## config.mk

```make
export PLATFORM = asap7
export DESIGN_NAME = usart_rx_os_flat
export DESIGN_NICKNAME = d
export VERILOG_FILES = /design/src/rtl/usart_pkg.sv /design/src/rtl/usart_rx_os_if.sv /design/src/rtl/usart_sync_fifo.sv /design/src/rtl/usart_rx_os.sv /design/src/flat_wrapper.sv
export SDC_FILE = /design/constraint.sdc
export NUM_CORES = 1
export LEC_CHECK = 0
export BUFFER_PORTS_ARGS = -buffer_cell BUFx2_ASAP7_75t_R
export CORE_MARGIN = 1
export CORE_UTILIZATION = 66
export CORNER = TC
export DETAILED_ROUTE_END_ITERATION = 6
export GPL_ROUTABILITY_DRIVEN = 1
export GPL_TIMING_DRIVEN = 0
export PLACE_DENSITY = 0.83
export SLEW_MARGIN = 20
export SYNTH_ARGS = -nofsm -noshare
export SYNTH_HDL_FRONTEND = slang
export SYNTH_HIERARCHICAL = 1
export SYNTH_MINIMUM_KEEP_SIZE = 0
export SYNTH_SLANG_ARGS = --single-unit
export TNS_END_PERCENT = 5
```

## constraint.sdc

```tcl
# times in ps, capacitances in fF
create_clock -name clk -period 713 [get_ports clk]
set_input_delay 0 -clock clk [delete_from_list [all_inputs] [get_ports clk]]
set_output_delay 0 -clock clk [all_outputs]
set_load 10 [all_outputs]
```

## src/rtl/usart_pkg.sv

```systemverilog
// usart_pkg: shared constants and helpers for the oversampling USART blocks
package usart_pkg;
  localparam int PARITY_NONE = 0;
  localparam int PARITY_ODD = 1;
  localparam int PARITY_EVEN = 2;
  localparam logic [2:0] S_IDLE = 3'd0;
  localparam logic [2:0] S_START = 3'd1;
  localparam logic [2:0] S_DATA = 3'd2;
  localparam logic [2:0] S_PARITY = 3'd3;
  localparam logic [2:0] S_STOP = 3'd4;
  localparam logic [2:0] S_WAIT_HIGH = 3'd5;
  localparam int ENTRY_EXTRA = 2;
  function automatic int baud_div(int clk, int baud, int os);
    return clk / (baud * os);
  endfunction
  function automatic int entry_w(int db);
    return db + ENTRY_EXTRA;
  endfunction
endpackage

```

## src/rtl/usart_rx_os_if.sv

```systemverilog
// usart_rx_os_if: valid/ready stream of received words with their error flags
interface usart_rx_os_if #(parameter int DATA_BITS = 8);
  logic [DATA_BITS-1:0] data_out;
  logic parity_err;
  logic frame_err;
  logic data_valid;
  logic data_ready;
  modport master(output data_out, parity_err, frame_err, data_valid, input data_ready);
  modport slave(input data_out, parity_err, frame_err, data_valid, output data_ready);
endinterface

```

## src/rtl/usart_sync_fifo.sv

```systemverilog
// usart_sync_fifo: first-word-fall-through FIFO; head reads as zero while empty
module usart_sync_fifo #(
  parameter int WIDTH = 10,
  parameter int DEPTH = 4
) (
  input  logic clk,
  input  logic reset,
  input  logic push,
  input  logic pop,
  input  logic [WIDTH-1:0] din,
  output logic [WIDTH-1:0] dout,
  output logic full,
  output logic empty
);
  localparam int AW = $clog2(DEPTH);
  logic [AW:0] wp, rp;
  logic [WIDTH-1:0] mem [DEPTH];
  logic wr, rd;
  assign empty = wp == rp;
  assign full = (wp ^ rp) == {1'b1, {AW{1'b0}}};
  assign rd = pop && !empty;
  assign wr = push && (!full || rd);
  assign dout = empty ? '0 : mem[rp[AW-1:0]];
  always_ff @(posedge clk) begin
    if (reset) begin
      wp <= '0;
      rp <= '0;
    end else begin
      if (wr) wp <= wp + 1'b1;
      if (rd) rp <= rp + 1'b1;
    end
  end
  always_ff @(posedge clk) if (wr) mem[wp[AW-1:0]] <= din;
endmodule

```

## src/rtl/usart_rx_os.sv

```systemverilog
// usart_rx_os: oversampling USART receiver with majority vote, error flags and FWFT buffer
module usart_rx_os
  import usart_pkg::*;
#(
  parameter int CLK_FREQ = 100000000,
  parameter int BAUD_RATE = 115200,
  parameter int DATA_BITS = 8,
  parameter int PARITY = 0,
  parameter int STOP_BITS = 1,
  parameter int OVERSAMPLE = 16,
  parameter int FIFO_DEPTH = 4
) (
  input  logic clk,
  input  logic reset,
  input  logic rx,
  usart_rx_os_if.master rx_if,
  output logic overrun,
  output logic busy
);
  localparam int DIV = baud_div(CLK_FREQ, BAUD_RATE, OVERSAMPLE);
  localparam int DW = $clog2(DIV + 1);
  localparam int TW = $clog2(OVERSAMPLE);
  localparam int BW = $clog2(DATA_BITS);
  localparam int EW = entry_w(DATA_BITS);
  localparam logic [TW-1:0] T_LO = TW'(OVERSAMPLE / 2 - 1);
  localparam logic [TW-1:0] T_MID = TW'(OVERSAMPLE / 2);
  localparam logic [TW-1:0] T_HI = TW'(OVERSAMPLE / 2 + 1);
  localparam logic [TW-1:0] T_END = TW'(OVERSAMPLE - 1);
  if (DIV < 1) begin : g_bad_div
    $error("usart_rx_os: CLK_FREQ/(BAUD_RATE*OVERSAMPLE) is below 1");
  end
  logic [1:0] sync;
  logic rxs, tick, dec, bend, vote, fbad, sidx, perr, ferr, push, pop, full, empty;
  logic [DW-1:0] div_cnt;
  logic [2:0] state;
  logic [TW-1:0] tcnt;
  logic [1:0] smp;
  logic [DATA_BITS-1:0] sh;
  logic [BW-1:0] bidx;
  logic [EW-1:0] head;
  assign rxs = sync[1];
  assign tick = div_cnt == DW'(DIV - 1);
  assign dec = tick && tcnt == T_HI;
  assign bend = tick && tcnt == T_END;
  assign vote = (smp[0] & smp[1]) | (rxs & (smp[0] | smp[1]));
  assign fbad = ferr | ~vote;
  assign busy = state != S_IDLE;
  assign pop = rx_if.data_valid && rx_if.data_ready;
  assign rx_if.data_valid = !empty;
  assign {rx_if.frame_err, rx_if.parity_err, rx_if.data_out} = head;
  assign overrun = push && full && !rx_if.data_ready;
  always_ff @(posedge clk) sync <= reset ? 2'b11 : {sync[0], rx};
  // the divider restarts on the start edge so ticks line up with the incoming frame
  always_ff @(posedge clk) div_cnt <= (reset || tick || (state == S_IDLE && !rxs)) ? '0 : div_cnt + 1'b1;
  always_ff @(posedge clk) begin
    if (reset) begin
      state <= S_IDLE;
      tcnt <= '0;
      smp <= '0;
      sh <= '0;
      bidx <= '0;
      sidx <= 1'b0;
      perr <= 1'b0;
      ferr <= 1'b0;
      push <= 1'b0;
    end else begin
      push <= 1'b0;
      if (tick) tcnt <= bend ? '0 : tcnt + 1'b1;
      if (tick && tcnt == T_LO) smp[0] <= rxs;
      if (tick && tcnt == T_MID) smp[1] <= rxs;
      case (state)
        S_IDLE: if (!rxs) begin
          state <= S_START;
          tcnt <= '0;
          bidx <= '0;
          sidx <= 1'b0;
          perr <= 1'b0;
          ferr <= 1'b0;
        end
        S_START: if (dec && vote) state <= S_IDLE; else if (bend) state <= S_DATA;
        S_DATA: begin
          if (dec) sh <= {vote, sh[DATA_BITS-1:1]};
          if (bend) begin
            bidx <= bidx + 1'b1;
            if (bidx == BW'(DATA_BITS - 1)) state <= (PARITY != PARITY_NONE) ? S_PARITY : S_STOP;
          end
        end
        S_PARITY: begin
          if (dec) perr <= vote != ((^sh) ^ (PARITY == PARITY_ODD));
          if (bend) state <= S_STOP;
        end
        // leaving at the decision tick of a good stop bit lets the next start edge be seen
        S_STOP: if (dec) begin
          ferr <= fbad;
          if (sidx == 1'(STOP_BITS - 1)) begin
            push <= 1'b1;
            state <= fbad ? S_WAIT_HIGH : S_IDLE;
          end
        end else if (bend) sidx <= sidx + 1'b1;
        S_WAIT_HIGH: if (rxs) state <= S_IDLE;
        default: state <= S_IDLE;
      endcase
    end
  end
  usart_sync_fifo #(.WIDTH(EW), .DEPTH(FIFO_DEPTH)) u_fifo (
    .clk(clk),
    .reset(reset),
    .push(push),
    .pop(pop),
    .din({ferr, perr, sh}),
    .dout(head),
    .full(full),
    .empty(empty)
  );
endmodule

```

## src/flat_wrapper.sv

```systemverilog
// flat-port wrapper written by rule: the top's interface ports become plain ports
module usart_rx_os_flat import usart_pkg::*;
#(
  parameter int CLK_FREQ = 100000000,
  parameter int BAUD_RATE = 115200,
  parameter int DATA_BITS = 8,
  parameter int PARITY = 0,
  parameter int STOP_BITS = 1,
  parameter int OVERSAMPLE = 16,
  parameter int FIFO_DEPTH = 4
)
  (clk, reset, rx, overrun, busy, rx_if_data_out, rx_if_parity_err, rx_if_frame_err, rx_if_data_valid, rx_if_data_ready);
  usart_rx_os_if #(.DATA_BITS(DATA_BITS)) rx_if_i ();
  input  logic clk;
  input  logic reset;
  input  logic rx;
  output logic overrun;
  output logic busy;
  output wire logic [$bits(rx_if_i.data_out)-1:0] rx_if_data_out;
  output wire logic [$bits(rx_if_i.parity_err)-1:0] rx_if_parity_err;
  output wire logic [$bits(rx_if_i.frame_err)-1:0] rx_if_frame_err;
  output wire logic [$bits(rx_if_i.data_valid)-1:0] rx_if_data_valid;
  input wire logic [$bits(rx_if_i.data_ready)-1:0] rx_if_data_ready;
  assign rx_if_data_out = rx_if_i.data_out;
  assign rx_if_parity_err = rx_if_i.parity_err;
  assign rx_if_frame_err = rx_if_i.frame_err;
  assign rx_if_data_valid = rx_if_i.data_valid;
  assign rx_if_i.data_ready = rx_if_data_ready;
  usart_rx_os #(.CLK_FREQ(CLK_FREQ), .BAUD_RATE(BAUD_RATE), .DATA_BITS(DATA_BITS), .PARITY(PARITY), .STOP_BITS(STOP_BITS), .OVERSAMPLE(OVERSAMPLE), .FIFO_DEPTH(FIFO_DEPTH)) u_core (.clk(clk), .reset(reset), .rx(rx), .rx_if(rx_if_i), .overrun(overrun), .busy(busy));
endmodule
```

=== Yosys cells after proc, flatten, opt, wreduce, memory -nomap -nowiden ===
Memories as Yosys holds them, arrays and structs flattened. A register that Yosys moved wholly into a read port is not among the register bits.
Cells that the tools add are included.

* Memory bits (writable): 40
* Memories: 1
* Bits in registers: 38
* Word-level logic and storage cells: 118
* Bits of input ports: 4
* Output and inout bits: 13

{| class="wikitable"
|+ Memories
! memory !! depth !! width !! read ports !! clocked after memory_dff !! write ports !! line !! RTL
|-
| u_core.u_fifo.mem || 4 || 10 || 1 || 1 || 1 || usart_sync_fifo.sv:17 || <nowiki>logic [WIDTH-1:0] mem [DEPTH];</nowiki>
|}

* Multiplexer cells: 32
* Equal/unequal tests: 25
* Reduce and logical (&&, ||, !) cells: 31
* Bitwise logic cells: 9
* Add/subtract/negate cells: 6

{| class="wikitable"
|+ Operators with widths
! kind !! number
|-
| 3-bit two-way mux || 12
|-
| 3-bit one-hot mux with 6 select lines || 1
|-
| 4-bit two-way mux || 4
|-
| 2-bit by 1-bit != test with 1-bit output (second input constant) || 7
|-
| 3-bit == test (second input constant) || 4
|-
| 4-bit == test (second input constant) || 3
|-
| 1-bit logical AND || 11
|-
| 10-bit two-way mux || 1
|-
| 3-bit by 1-bit adder with 3-bit output (second input constant) || 3
|-
| 3-bit AND reduction || 3
|-
| 1-bit two-way mux || 8
|-
| 8-bit AND reduction || 1
|-
| 8-bit parity || 1
|-
| 6-bit by 1-bit adder with 6-bit output (second input constant) || 1
|-
| 3-bit by 2-bit == test with 1-bit output (second input constant) || 2
|-
| 6-bit == test (second input constant) || 1
|-
| 2-bit != test (second input constant) || 3
|-
| 1-bit one-hot mux with 2 select lines || 3
|-
| 3-bit one-hot mux with 2 select lines || 1
|-
| 2-bit nonzero test || 3
|-
| 4-bit by 1-bit adder with 4-bit output (second input constant) || 1
|-
| 4-bit by 3-bit == test with 1-bit output (second input constant) || 1
|-
| 1-bit logical NOT || 4
|-
| 2-bit two-way mux || 2
|-
| other kinds (15) || 22
|}

=== Longest topological paths before layout ===
Gate-level depths: netlist (run 1).

* Depth after elaboration: 9
* Depth in mapped cells: 11
* Gate-level depth less buffers: 9

=== Hierarchy ===
Netlist (run 1), hierarchy kept.

{| class="wikitable"
|+ Modules (own cells, without submodules)
! module !! cells an instance !! times used !! seq. area each (µm²) !! area an instance (µm²)
|-
| usart_sync_fifo || 281 || 1 || 13.997 || 34.832
|-
| usart_rx_os || 190 || 1 || 9.331 || 24.363
|}

=== Least setup slack after synthesis (run 1) ===
Ideal clock, no wire load.

* Kind: flip-flop to flip-flop
* Start point: reg u_core.u_fifo.wp[1]
* End point: reg u_core.u_fifo.wp[0]
* Required time: 692.8 ps
* Path buffers: 3
* Arrival: 376.2 ps
* Library setup time: 20.2 ps
* Slack: 316.6 ps
* Cell stages (with the launch flop): 12
* Clock period less this slack: 396.4 ps
* Path through: DFFHQNx1 > XOR2x2 > OR3x1 > BUFx2 > INVx2 > INVx1 > AND2x2 > OR4x1 > BUFx6f > BUFx12f > NAND2x1 > AND3x2

* Longest elaborated chain between the ends: 6
* Elaborated cells on any way between the ends: 9
* Those cells by class: eq/ne (2); bitwise (1); reduce/logical (6)

{| class="wikitable"
|+ RTL lines
! what !! line !! RTL
|-
| from (decl) || usart_sync_fifo.sv:16 || <nowiki>logic [AW:0] wp, rp;</nowiki>
|-
| from (signal assigned) || usart_sync_fifo.sv:29 || <nowiki>if (wr) wp <= wp + 1'b1;</nowiki>
|-
| 3-bit == test || usart_sync_fifo.sv:19 || <nowiki>assign empty = wp == rp;</nowiki>
|-
| via u_core.empty || usart_rx_os.sv:33 || <nowiki>logic rxs, tick, dec, bend, vote, fbad, sidx, perr, ferr, push, pop, full, empty;</nowiki>
|-
| 1-bit logical NOT || usart_rx_os.sv:49 || <nowiki>assign rx_if.data_valid = !empty;</nowiki>
|-
| via rx_if_data_valid || flat_wrapper.sv:22 || <nowiki>output wire logic [$bits(rx_if_i.data_valid)-1:0] rx_if_data_valid;</nowiki>
|-
| 1-bit logical AND || usart_rx_os.sv:48 || <nowiki>assign pop = rx_if.data_valid && rx_if.data_ready;</nowiki>
|-
| via u_core.pop || usart_rx_os.sv:33 ||
|-
| 1-bit logical AND || usart_sync_fifo.sv:21 || <nowiki>assign rd = pop && !empty;</nowiki>
|-
| 1-bit logical OR || usart_sync_fifo.sv:22 || <nowiki>assign wr = push && (!full || rd);</nowiki>
|-
| 1-bit logical AND || usart_sync_fifo.sv:22 ||
|}

The timed path passes the listed nets, and every way through them passes these cells.
A chain may end at the register's enable or synchronous reset.

=== Worst setup path after layout (run 1) ===
* Start point: reg u_core.u_fifo.wp[1]
* End point: mem u_core.u_fifo.mem[3][7]

* Longest elaborated chain between the ends: 8
* Elaborated cells on any way between the ends: 11
* Those cells by class: eq/ne (2); mux (2); bitwise (1); reduce/logical (6)

{| class="wikitable"
|+ RTL lines
! what !! line !! RTL
|-
| 3-bit == test || usart_sync_fifo.sv:19 ||
|-
| via u_core.empty || usart_rx_os.sv:33 ||
|-
| 1-bit logical NOT || usart_rx_os.sv:49 ||
|-
| 1-bit logical AND || usart_rx_os.sv:48 ||
|-
| via u_core.pop || usart_rx_os.sv:33 ||
|-
| 1-bit logical AND || usart_sync_fifo.sv:21 ||
|-
| 1-bit logical OR || usart_sync_fifo.sv:22 ||
|-
| 1-bit logical AND || usart_sync_fifo.sv:22 ||
|-
| 1-bit two-way mux || usart_sync_fifo.sv:33 || <nowiki>always_ff @(posedge clk) if (wr) mem[wp[AW-1:0]] <= din;</nowiki>
|-
| 1-bit two-way mux (implied by the code) || usart_sync_fifo.sv:33 ||
|-
| to (decl) || usart_sync_fifo.sv:17 ||
|}

The timed path passes the listed nets, and every way through them passes these cells.

==> results of run 1 <==
final timing paths:
path / from / endpoint / slack (ps) / cells after the start
worst max register to register: u_core/u_fifo/wp[1] / u_core/u_fifo/mem[3][7] / 337 / 11
worst max-delay path: u_core/u_fifo/wp[1] / u_core/u_fifo/mem[3][7] / 337 / 11
worst min register to register: u_core/sync[0] / u_core/sync[1] / 46 / 1
worst min-delay path: reset / u_core/bidx[0] / 11 / 5
where the power goes:
part / internal, mW / switching [mW] / total [mW]
clock network: 0.0568 / 0.0468 / 0.104
registers: 0.138 / 0.00324 / 0.141
logic: 0.0253 / 0.0312 / 0.0566
worst reg2reg max path: stages (launching register included):
cell and delay (ps):
DFFHQNx1 79, XOR2x2 41, OR3x1 29, BUFx2 30
INVx2 13, INVx1 10, AND2x2 27, INVx1 14
AND4x1 44, BUFx3 36, OR3x1 21, OA21x2 21
synth_stat cells, drive strengths merged:
library cell	instances
MAJ	1
OA21	30
OR3	30
AND4	1
AO21	37
DFFHQN	80
OA31	2
NAND3	1
XNOR2	10
OA22	2
NOR2	12
OR2	6
AOI21	7
XOR2	6
OA211	32
OAI21	3
AND3	52
OR5	2
AOI211	2
OR4	3
NAND2	44
BUF	25
AND2	5
INV	76
AO32	2
logic make-up (layout without fill, tap and decap cells):
| logic type | Yosys count | in the layout | synth area share |
|---|---|---|---|
| flip-flops | 80 | 80 | 0.394 |
| adder cells (fa/ha/maj) | 1 | 1 | 0.00222 |
| XOR/XNOR | 16 | 16 | 0.0436 |
| AND/OR/NAND/NOR | 156 | 156 | 0.238 |
| buffers and inverters | 101 | 140 | 0.104 |
| AO/OA/AOI/OAI | 117 | 117 | 0.218 |
flip-flops by register name, summed over array words and instances, names as in the netlist, named ones only:
name	flops
u_core/bidx	3
u_core/smp	2
u_core/sync	2
u_core/sh	8
u_core/tcnt	4
u_core/u_fifo/rp	3
u_core/state	3
u_core/ferr	1
u_core/u_fifo/wp	3
u_core/div_cnt	6
u_core/push	1
u_core/u_fifo/mem	40
u_core/perr	1
u_core/sidx	1
per-layer routing:
metal	GRT usage	up-vias
M7	0	-
M6	0	0
M5	0.0255	0
M4	0.0216	21
M3	0.191	192
M2	0.227	2083
M1	-	1639
placed cells by master, fill, tap and decap left out, types with 2 or more instances in the layout:
cell type and count:
INVx1 75, OR3x1 28, BUFx6f 3, OA22x2 2, XOR2x2 6, NAND2x2 3, INVx3 2, NAND2x1 41
XNOR2x2 9, OR3x2 2, OR4x1 2, OR5x1 2, NOR2x1 12, AO32x1 2, BUFx24 3, OA21x2 30
AO21x2 29, OA211x2 32, DFFHQNx1 80, AND2x2 5, AOI21x1 7, OAI21x1 3, AOI211x1 2, AO21x1 8
OA31x2 2, AND3x1 51, BUFx2 51, OR2x2 6, BUFx12f 4
layout make-up:
cell class                      count  area [um2]  share of cell area
Clock inverter                      2       0.146             0.00224
Sequential cell                    80        23.3               0.358
Buffer                             25        2.81              0.0432
Tap cell                           68        1.98              0.0305
Timing Repair Buffer               24        1.75              0.0269
Inverter                           76        3.34              0.0513
Clock buffer                       13        2.04              0.0313
Multi-Input combinational cell    290        29.7               0.456
through the flow:
stage / area, um2 / setup slack (ps)
2_1_floorplan: 59.2 / 317
3_3_place_gp: 62.3 / 347
3_5_place_dp: 62.3 / 344
4_1_cts: 65.1 / 340
5_1_grt: 65.1 / 326
6_report: 65.1 / 337
==> qor.yml, run 1 <==
gr-total-overflow: 0
crit_path_max_incr_delay_ps: 79
run_status: "complete, no violations"
totalNegativeSetupSlack_ps: 0
clock-sinks: 80
highest_layer: "M5"
clock-root-buffer: "BUFx2"
rsz0062_at_grt: "false"
synth_cell_types: 35
dp_hpwl_um: 734
syn_inst: 471
syn2layout_area_growth_pct: 10.0
wl_m2_um: 409
clock_latency_ps: 67
grt_pass1_wl_mm: 1.70
place_congestion: 0.549
netlist_top_cells_area: "DFFHQNx1 39%, AND3x1 7.5%, OA211x2 6.3%, NAND2x1 6.1%, INVx1 5.5%"
grt_pass1_vias: 3791
critPathLaunchType: "flip-flop"
setup_violations: 0
antenna_cells: 0
yosys_register_bits: 80
fill_cells: 452
yosys_warnings: 34
tightest_slew_ps: 78.7
critPathKind: "reg -> reg"
pin_count: 17
grtUsageTotal: 0.0957
cp_max_fo: 10
portBuffers: 16
cts-resized-gates: 0
dr_wl_m4_um: 75
cp_slowest_cell: "DFFHQNx1"
post-route-period-util: 0.528
clk_pin_slew_ps: 43
clock_path_buffers: 2
ant_nets: 0
dp.cells: 555
cp.arrival_ps: 429
drc: 0
critical_path_buf_inv_count: 5
final_util: 0.755
via_per_inst: 6.81
post_drt_wl_per_cell_um: 1.70
end_kind: "flip-flop"
p_leak_nw: 69.7
finalHoldViolations: 0
syn-num-nets: 475
syn_area_per_cell_um2: 0.126
path_cells: "XOR2x2, OR3x1, BUFx2, INVx2, INVx1, AND2x2, INVx1, AND4x1, BUFx3, OR3x1, OA21x2"
timing.fmax_mhz: 2660
drt_iter0_drc: 101
maxCapViolCount: 0
nets: 510
ir_drop_mv: 1.79
wl_um: 984
drive_gt1_frac: 0.380
worst_hold_slack_ps: 10.7
period_needed_ps: 376
crit_family: "simple AND/OR/NAND/NOR gates"
wl_m3_um: 481
grt_max_degree: 14
yosys.area.top_type: "DFFHQNx1"
powerDensity_mw_per_mm2: 4620
htree_levels: 3
slew_headroom: 0.754
hold_buffers: 8
cts_tree: "done"
min_path_type: "in -> reg"
finalPower_uw: 301
die_x_um: 11.5
dr.pass1.iters: 3
yosys.area.top_type_share: 0.394
cp.required_ps: 766
vias: 3935
instances_no_fill: 578
fin_skew_ps: 7.28
rows: 34
cts_buffers: 9
dieArea_um2: 132
coreArea_um2: 86.3
synth_area_um2: 59.2
die_y_um: 11.5
drv_slew: 0
cts_setup_buffers: 0
start_util: 0.686
yosysSeqAreaShare: 0.394
Power figures use the tool's default switching activity.
==> run 2, diff against run 1 <==
--- a/config.mk
+++ b/config.mk
@@ -7,12 +7,12 @@
 export LEC_CHECK = 0
 export BUFFER_PORTS_ARGS = -buffer_cell BUFx2_ASAP7_75t_R
 export CORE_MARGIN = 1
-export CORE_UTILIZATION = 66
+export CORE_UTILIZATION = 56
 export CORNER = TC
 export DETAILED_ROUTE_END_ITERATION = 6
 export GPL_ROUTABILITY_DRIVEN = 1
 export GPL_TIMING_DRIVEN = 0
-export PLACE_DENSITY = 0.83
+export PLACE_DENSITY = 0.75
 export SLEW_MARGIN = 20
 export SYNTH_ARGS = -nofsm -noshare
 export SYNTH_HDL_FRONTEND = slang
==> constraint.sdc (replaced) <==
# times in ps, capacitances in fF
create_clock -name clk -period 315 [get_ports clk]
set_input_delay 0 -clock clk [delete_from_list [all_inputs] [get_ports clk]]
set_output_delay 0 -clock clk [all_outputs]
set_load 10 [all_outputs]
==> qor.yml, run 2 (synthesized netlist as in run 1, its figures left out) <==
gr-total-overflow: 0  # unchanged
die_y_um: 12.3  # +7.1%
wl_m3_um: 523  # +8.7%
nets: 527  # +3.3%
grt_max_degree: 14  # unchanged
drt_iter0_drc: 85  # -16%
dp.cells: 561  # +1.1%
clock_latency_ps: 66  # about the same
maxCapViolCount: 0  # unchanged
clock-root-buffer: "BUFx2"
crit_path_max_incr_delay_ps: 67  # -12 ps
critPathKind: "reg -> reg"
drv_slew: 0  # unchanged
rows: 37  # +8.8%
rsz0062_at_grt: "true"
grtUsageTotal: 0.0857  # -0.0100
cp.arrival_ps: 390  # -39 ps
largest_reg_flops: 40  # unchanged
drive_gt1_frac: 0.413  # +0.0325
tightest_slew_ps: 78.4  # -0.291 ps
dr_wl_m4_um: 72  # -4.0%
finalHoldViolations: 0  # unchanged
period_needed_ps: 324  # -52.7 ps
min_path_type: "in -> reg"
end_kind: "flip-flop"
dr.pass1.iters: 6  # +3
grt_pass1_wl_mm: 1.68  # -1.1%
run_status: "complete, but fails checks"
timing.fmax_mhz: 3090  # +16%
cp.required_ps: 381  # -385 ps
fin_skew_ps: 6.73  # -0.547 ps
dp_hpwl_um: 728  # -0.90%
htree_levels: 3  # unchanged
cts_tree: "done"
cts_buffers: 9  # unchanged
wl_mm: 1.06  # +7.8%
setup_ws_ps: -8.67  # -345 ps
via_per_inst: 6.75  # -0.89%
pin_count: 17  # unchanged
dieArea_um2: 151  # +15%
violations: "negative setup slack"
slew_headroom: 0.755  # +0.000910
post-route-period-util: 1.03  # +0.500
mostFrequentLayoutCells: "80 x DFFHQNx1, 74 x INVx1, 51 x AND3x1"
path_cells: "XOR2x2, OR3x2, INVx4, INVx5, AND2x4, OR4x1, BUFx6f, BUFx12f, AND3x1, AO21x2"
place_area_um2: 62.7  # +0.63%
die_x_um: 12.3  # +7.1%
coreArea_um2: 102  # +18%
clock-sinks: 80  # unchanged
ant_nets: 0  # unchanged
start_util: 0.581  # -0.106
post_drt_wl_per_cell_um: 1.76  # +3.5%
powerDensity_mw_per_mm2: 9810  # +110%
critPathLaunchType: "flip-flop"
grt_pass1_vias: 3746  # -1.2%
place_congestion: 0.530  # -3.6%
cp_slowest_cell: "DFFHQNx1"
instances_no_fill: 602  # +4.2%
drc: 0  # unchanged
setup_violations: 39  # +39
p_leak_nw: 76.1  # +9.2%
finalPower_uw: 666  # +120%
ir_drop_mv: 6.19  # +250%
clk_pin_slew_ps: 42  # -2 ps
postLayoutCellArea_um2: 67.8  # +4.1%
vias: 4062  # +3.2%
antenna_cells: 0  # unchanged
wl_m2_um: 447  # +9.3%
cp_max_fo: 10  # unchanged
mostFrequentLayoutCell: "DFFHQNx1"
portBuffers: 16  # unchanged
clock_path_buffers: 2  # unchanged
syn2layout_area_growth_pct: 14.6
-- run 2: power by group --
part / total (mW) / internal, mW / switching (mW) / leakage, nW
Combinational: 0.131 / 0.0591 / 0.0723 / 56.0
Sequential: 0.319 / 0.312 / 0.00753 / 17.5
Clock: 0.215 / 0.108 / 0.107 / 2.54
Total: 0.666 / 0.479 / 0.187 / 76.1
-- run 2: through the flow --
stage | setup TNS (ps) | hold WS, ps | util | worst slack, ps
5_1_grt | -512 | 2.74 | 0.665 | -16.5
2_1_floorplan | -918 | 7.99 | - | -33.0
4_1_cts | -230 | 5.05 | 0.655 | -11.3
3_5_place_dp | -1336 | 26.7 | 0.615 | -36.9
3_3_place_gp | -1191 | 26.3 | 0.615 | -34.2
6_report | -195 | 7.81 | 0.665 | -8.67
-- run 2: cell type report --
type	instances	area (um2)
Clock buffer	14	1.82
Multi-Input combinational cell	293	30.4
Tap cell	74	2.16
Clock inverter	2	0.146
Buffer	24	2.84
Fill cell	566	34.1
Inverter	76	3.43
Sequential cell	80	23.3
Timing Repair Buffer	39	3.67
-- run 2: worst max-delay path: cells and delay by family, from the launching register on --
kind / cells / cell delay, ps
flip-flops: 1 / 67
buffers and inverters: 4 / 71
AND/OR/NAND/NOR: 4 / 122
AO/OA/AOI/OAI: 1 / 25
XOR/XNOR: 1 / 33
-- run 2: final timing paths --
check / from / to / slack [ps] / depth (start not counted)
worst max register to register: u_core/u_fifo/wp[0] / u_core/u_fifo/mem[0][3] / -9 / 10
worst max-delay path: u_core/u_fifo/wp[0] / u_core/u_fifo/mem[0][3] / -9 / 10
worst min-delay path: rx_if_data_ready / flip-flop / 8 / 5
worst min register to register: u_core/sync[0] / u_core/sync[1] / 45 / 1
-- run 2: repair_timing --
action,CTS,global route
hold buffers,8,0
endpoints found under the hold margin,25,0
resized for setup,16,21
pin swaps,40,11
setup endpoints to repair,60,60
cloned,2,4
setup buffers,11,1
-- run 2: metal layers --
layer	up-vias	track usage	part of all wire
M1	1677	-	-
M2	2185	0.202	0.42
M3	181	0.175	0.49
M4	19	0.0154	0.068
M5	0	0.0245	0.017
M6	0	0	0
M7	-	0	0
==> run 3, diff against run 2 <==
--- a/config.mk
+++ b/config.mk
@@ -5,11 +5,11 @@
 export SDC_FILE = /design/constraint.sdc
 export NUM_CORES = 1
 export LEC_CHECK = 0
-export BUFFER_PORTS_ARGS = -buffer_cell BUFx2_ASAP7_75t_R
 export CORE_MARGIN = 1
-export CORE_UTILIZATION = 56
+export CORE_UTILIZATION = 57
 export CORNER = TC
 export DETAILED_ROUTE_END_ITERATION = 6
+export DONT_BUFFER_PORTS = 1
 export GPL_ROUTABILITY_DRIVEN = 1
 export GPL_TIMING_DRIVEN = 0
 export PLACE_DENSITY = 0.75
==> qor.yml, run 3 (synthesized netlist as in run 1, its figures left out) <==
run_status: "complete, but fails checks"
violations: "negative setup slack"
critical_path_buf_inv_count: 4  # unchanged
period_needed_ps: 337  # +13.5 ps
cp_slowest_cell: "DFFHQNx1"
place_congestion: 0.543  # +2.5%
min_path_type: "in -> reg"
rsz0062_at_grt: "true"
die_x_um: 12.2  # -0.74%
maxCapViolCount: 0  # unchanged
die_y_um: 12.2  # -0.74%
post_drt_wl_per_cell_um: 1.78  # +1.1%
cts_buffers: 9  # unchanged
drc: 0  # unchanged
grtUsageTotal: 0.0890  # +0.00331
pin_count: 17  # unchanged
p_leak_nw: 72.1  # -5.2%
end_kind: "flip-flop"
grt_pass1_vias: 3836  # +2.4%
nets: 515  # -2.3%
post-route-period-util: 1.07  # +0.0430
tightest_slew_ps: 57.6  # -20.8 ps
path_cells: "XOR2x2, OR3x2, INVx5, INVx6, AND2x4, OR4x1, BUFx6f, BUFx12f, NAND2x2, AND3x2"
clock_path_buffers: 2  # unchanged
ir_drop_mv: 3.76  # -39%
coreArea_um2: 101  # -0.53%
totalNegativeSetupSlack_ps: -719  # -524 ps
dr.pass1.iters: 4  # -2
setup_violations: 44  # +13%
crit_family: "simple AND/OR/NAND/NOR gates"
finalHoldViolations: 0  # unchanged
drv_slew: 0  # unchanged
timing.fmax_mhz: 2970  # -4.0%
cp.required_ps: 368  # -13 ps
drt_iter0_drc: 137  # +61%
worst_hold_slack_ps: 11.0  # +3.16 ps
clock-sinks: 80  # unchanged
clock-root-buffer: "BUFx2"
clock_latency_ps: 65  # -2 ps
crit_path_max_incr_delay_ps: 67  # about the same
critPathKind: "reg -> reg"
fin_skew_ps: 5.42  # -1.31 ps
dp_hpwl_um: 729  # +0.18%
portBuffers: 0  # -16
gr-total-overflow: 0  # unchanged
htree_levels: 3  # unchanged
largest_reg_flops: 40  # unchanged
dieArea_um2: 149  # -1.5%
critPathLaunchType: "flip-flop"
start_util: 0.584  # +0.00309
cts_tree: "done"
wl_mm: 1.05  # -0.94%
cp_max_fo: 7  # -3
setup_ws_ps: -22.2  # -13.5 ps
mostFrequentLayoutCell: "DFFHQNx1"
mostFrequentLayoutCells: "79 x DFFHQNx1, 74 x INVx1, 50 x AND3x1"
syn2layout_area_growth_pct: 11.7
slew_headroom: 0.820  # +0.0649
clk_pin_slew_ps: 38  # -4 ps
ant_nets: 0  # unchanged
grt_max_degree: 13  # -1
grt_pass1_wl_mm: 1.73  # +3.0%
vias: 3974  # -2.2%
antenna_cells: 0  # unchanged
rows: 37  # unchanged
powerDensity_mw_per_mm2: 9830  # +0.20%
drive_gt1_frac: 0.403  # -0.00978
cp.arrival_ps: 390  # about the same
finalPower_uw: 650  # -2.3%
via_per_inst: 6.74  # -0.18%
run 3: cell count changes in the layout (fill, tap and decap cells not counted), moves of 2 or more:
| cell | change |
|---|---|
| BUFx2 | +6 |
| BUFx3 | -2 |
| BUFx4f | -8 |
| BUFx6f | -3 |
| INVx3 | -2 |
| NAND2x1 | +2 |
| NAND2x2 | -4 |
| NOR2x1 | -2 |
| NOR2x2 | +2 |
run 3: worst paths after layout:
check / from / to / slack, ps / cells after the start
worst max-delay path: u_core/u_fifo/rp[1] / u_core/u_fifo/wp[0] / -22 / 10
worst min-delay path: reset / u_core/tcnt[2] / 11 / 5
worst max register to register: u_core/u_fifo/rp[1] / u_core/u_fifo/wp[0] / -22 / 10
worst min register to register: u_core/sync[0] / u_core/sync[1] / 45 / 1
run 3: repair_timing:
action / 4_1_cts / 5_1_grt
hold buffers: 18 / 0
setup buffers: 6 / 3
hold endpoints to repair: 40 / 0
resized for setup: 11 / 6
pin swaps: 53 / 7
gates cloned: 2 / 1
setup endpoints to repair: 64 / 61
run 3: worst reg2reg max path: cells and delay by family, from the launching register on:
family                 cells  stage delay [ps]
buffers and inverters      4               79
flip-flops                 1               67
AND/OR/NAND/NOR            5              144
XOR/XNOR                   1               35
run 3: through the flow:
| stage | cells | instance area, um2 | setup slack [ps] | utilization |
|---|---|---|---|---|
| 6_report | 590 | 66.1 | -22.2 | 0.652 |
| 5_1_grt | 590 | 66.1 | -28.3 | 0.652 |
| 4_1_cts | 587 | 65.7 | -30.5 | 0.648 |
| 3_5_place_dp | 545 | 61.6 | -51.1 | 0.607 |
| 3_3_place_gp | 545 | 61.6 | -47.2 | 0.607 |
| 2_1_floorplan | 471 | 59.4 | -33.0 | - |
run 3: area by class of cell:
type	count	area, um2
Buffer	24	2.89
Clock buffer	16	1.84
Multi-Input combinational cell	291	30.1
Timing Repair Buffer	29	2.30
Sequential cell	80	23.3
Fill cell	547	35.3
Inverter	76	3.46
Tap cell	74	2.16
run 3: report_power, final:
group	total [mW]	internal [mW]	switching, mW	leakage [nW]
sequential	0.320	0.312	0.00788	17.6
clock	0.203	0.101	0.101	2.29
combinational	0.127	0.0570	0.0704	52.2
total	0.650	0.470	0.180	72.1
run 3: per-layer routing:
metal	GRT usage	wire length, um	part of all wire
M2	0.200	430	0.41
M5	0.0254	19	0.018
M3	0.190	546	0.52
M4	0.0163	55	0.052
M7	0	0	0
M6	0	0	0
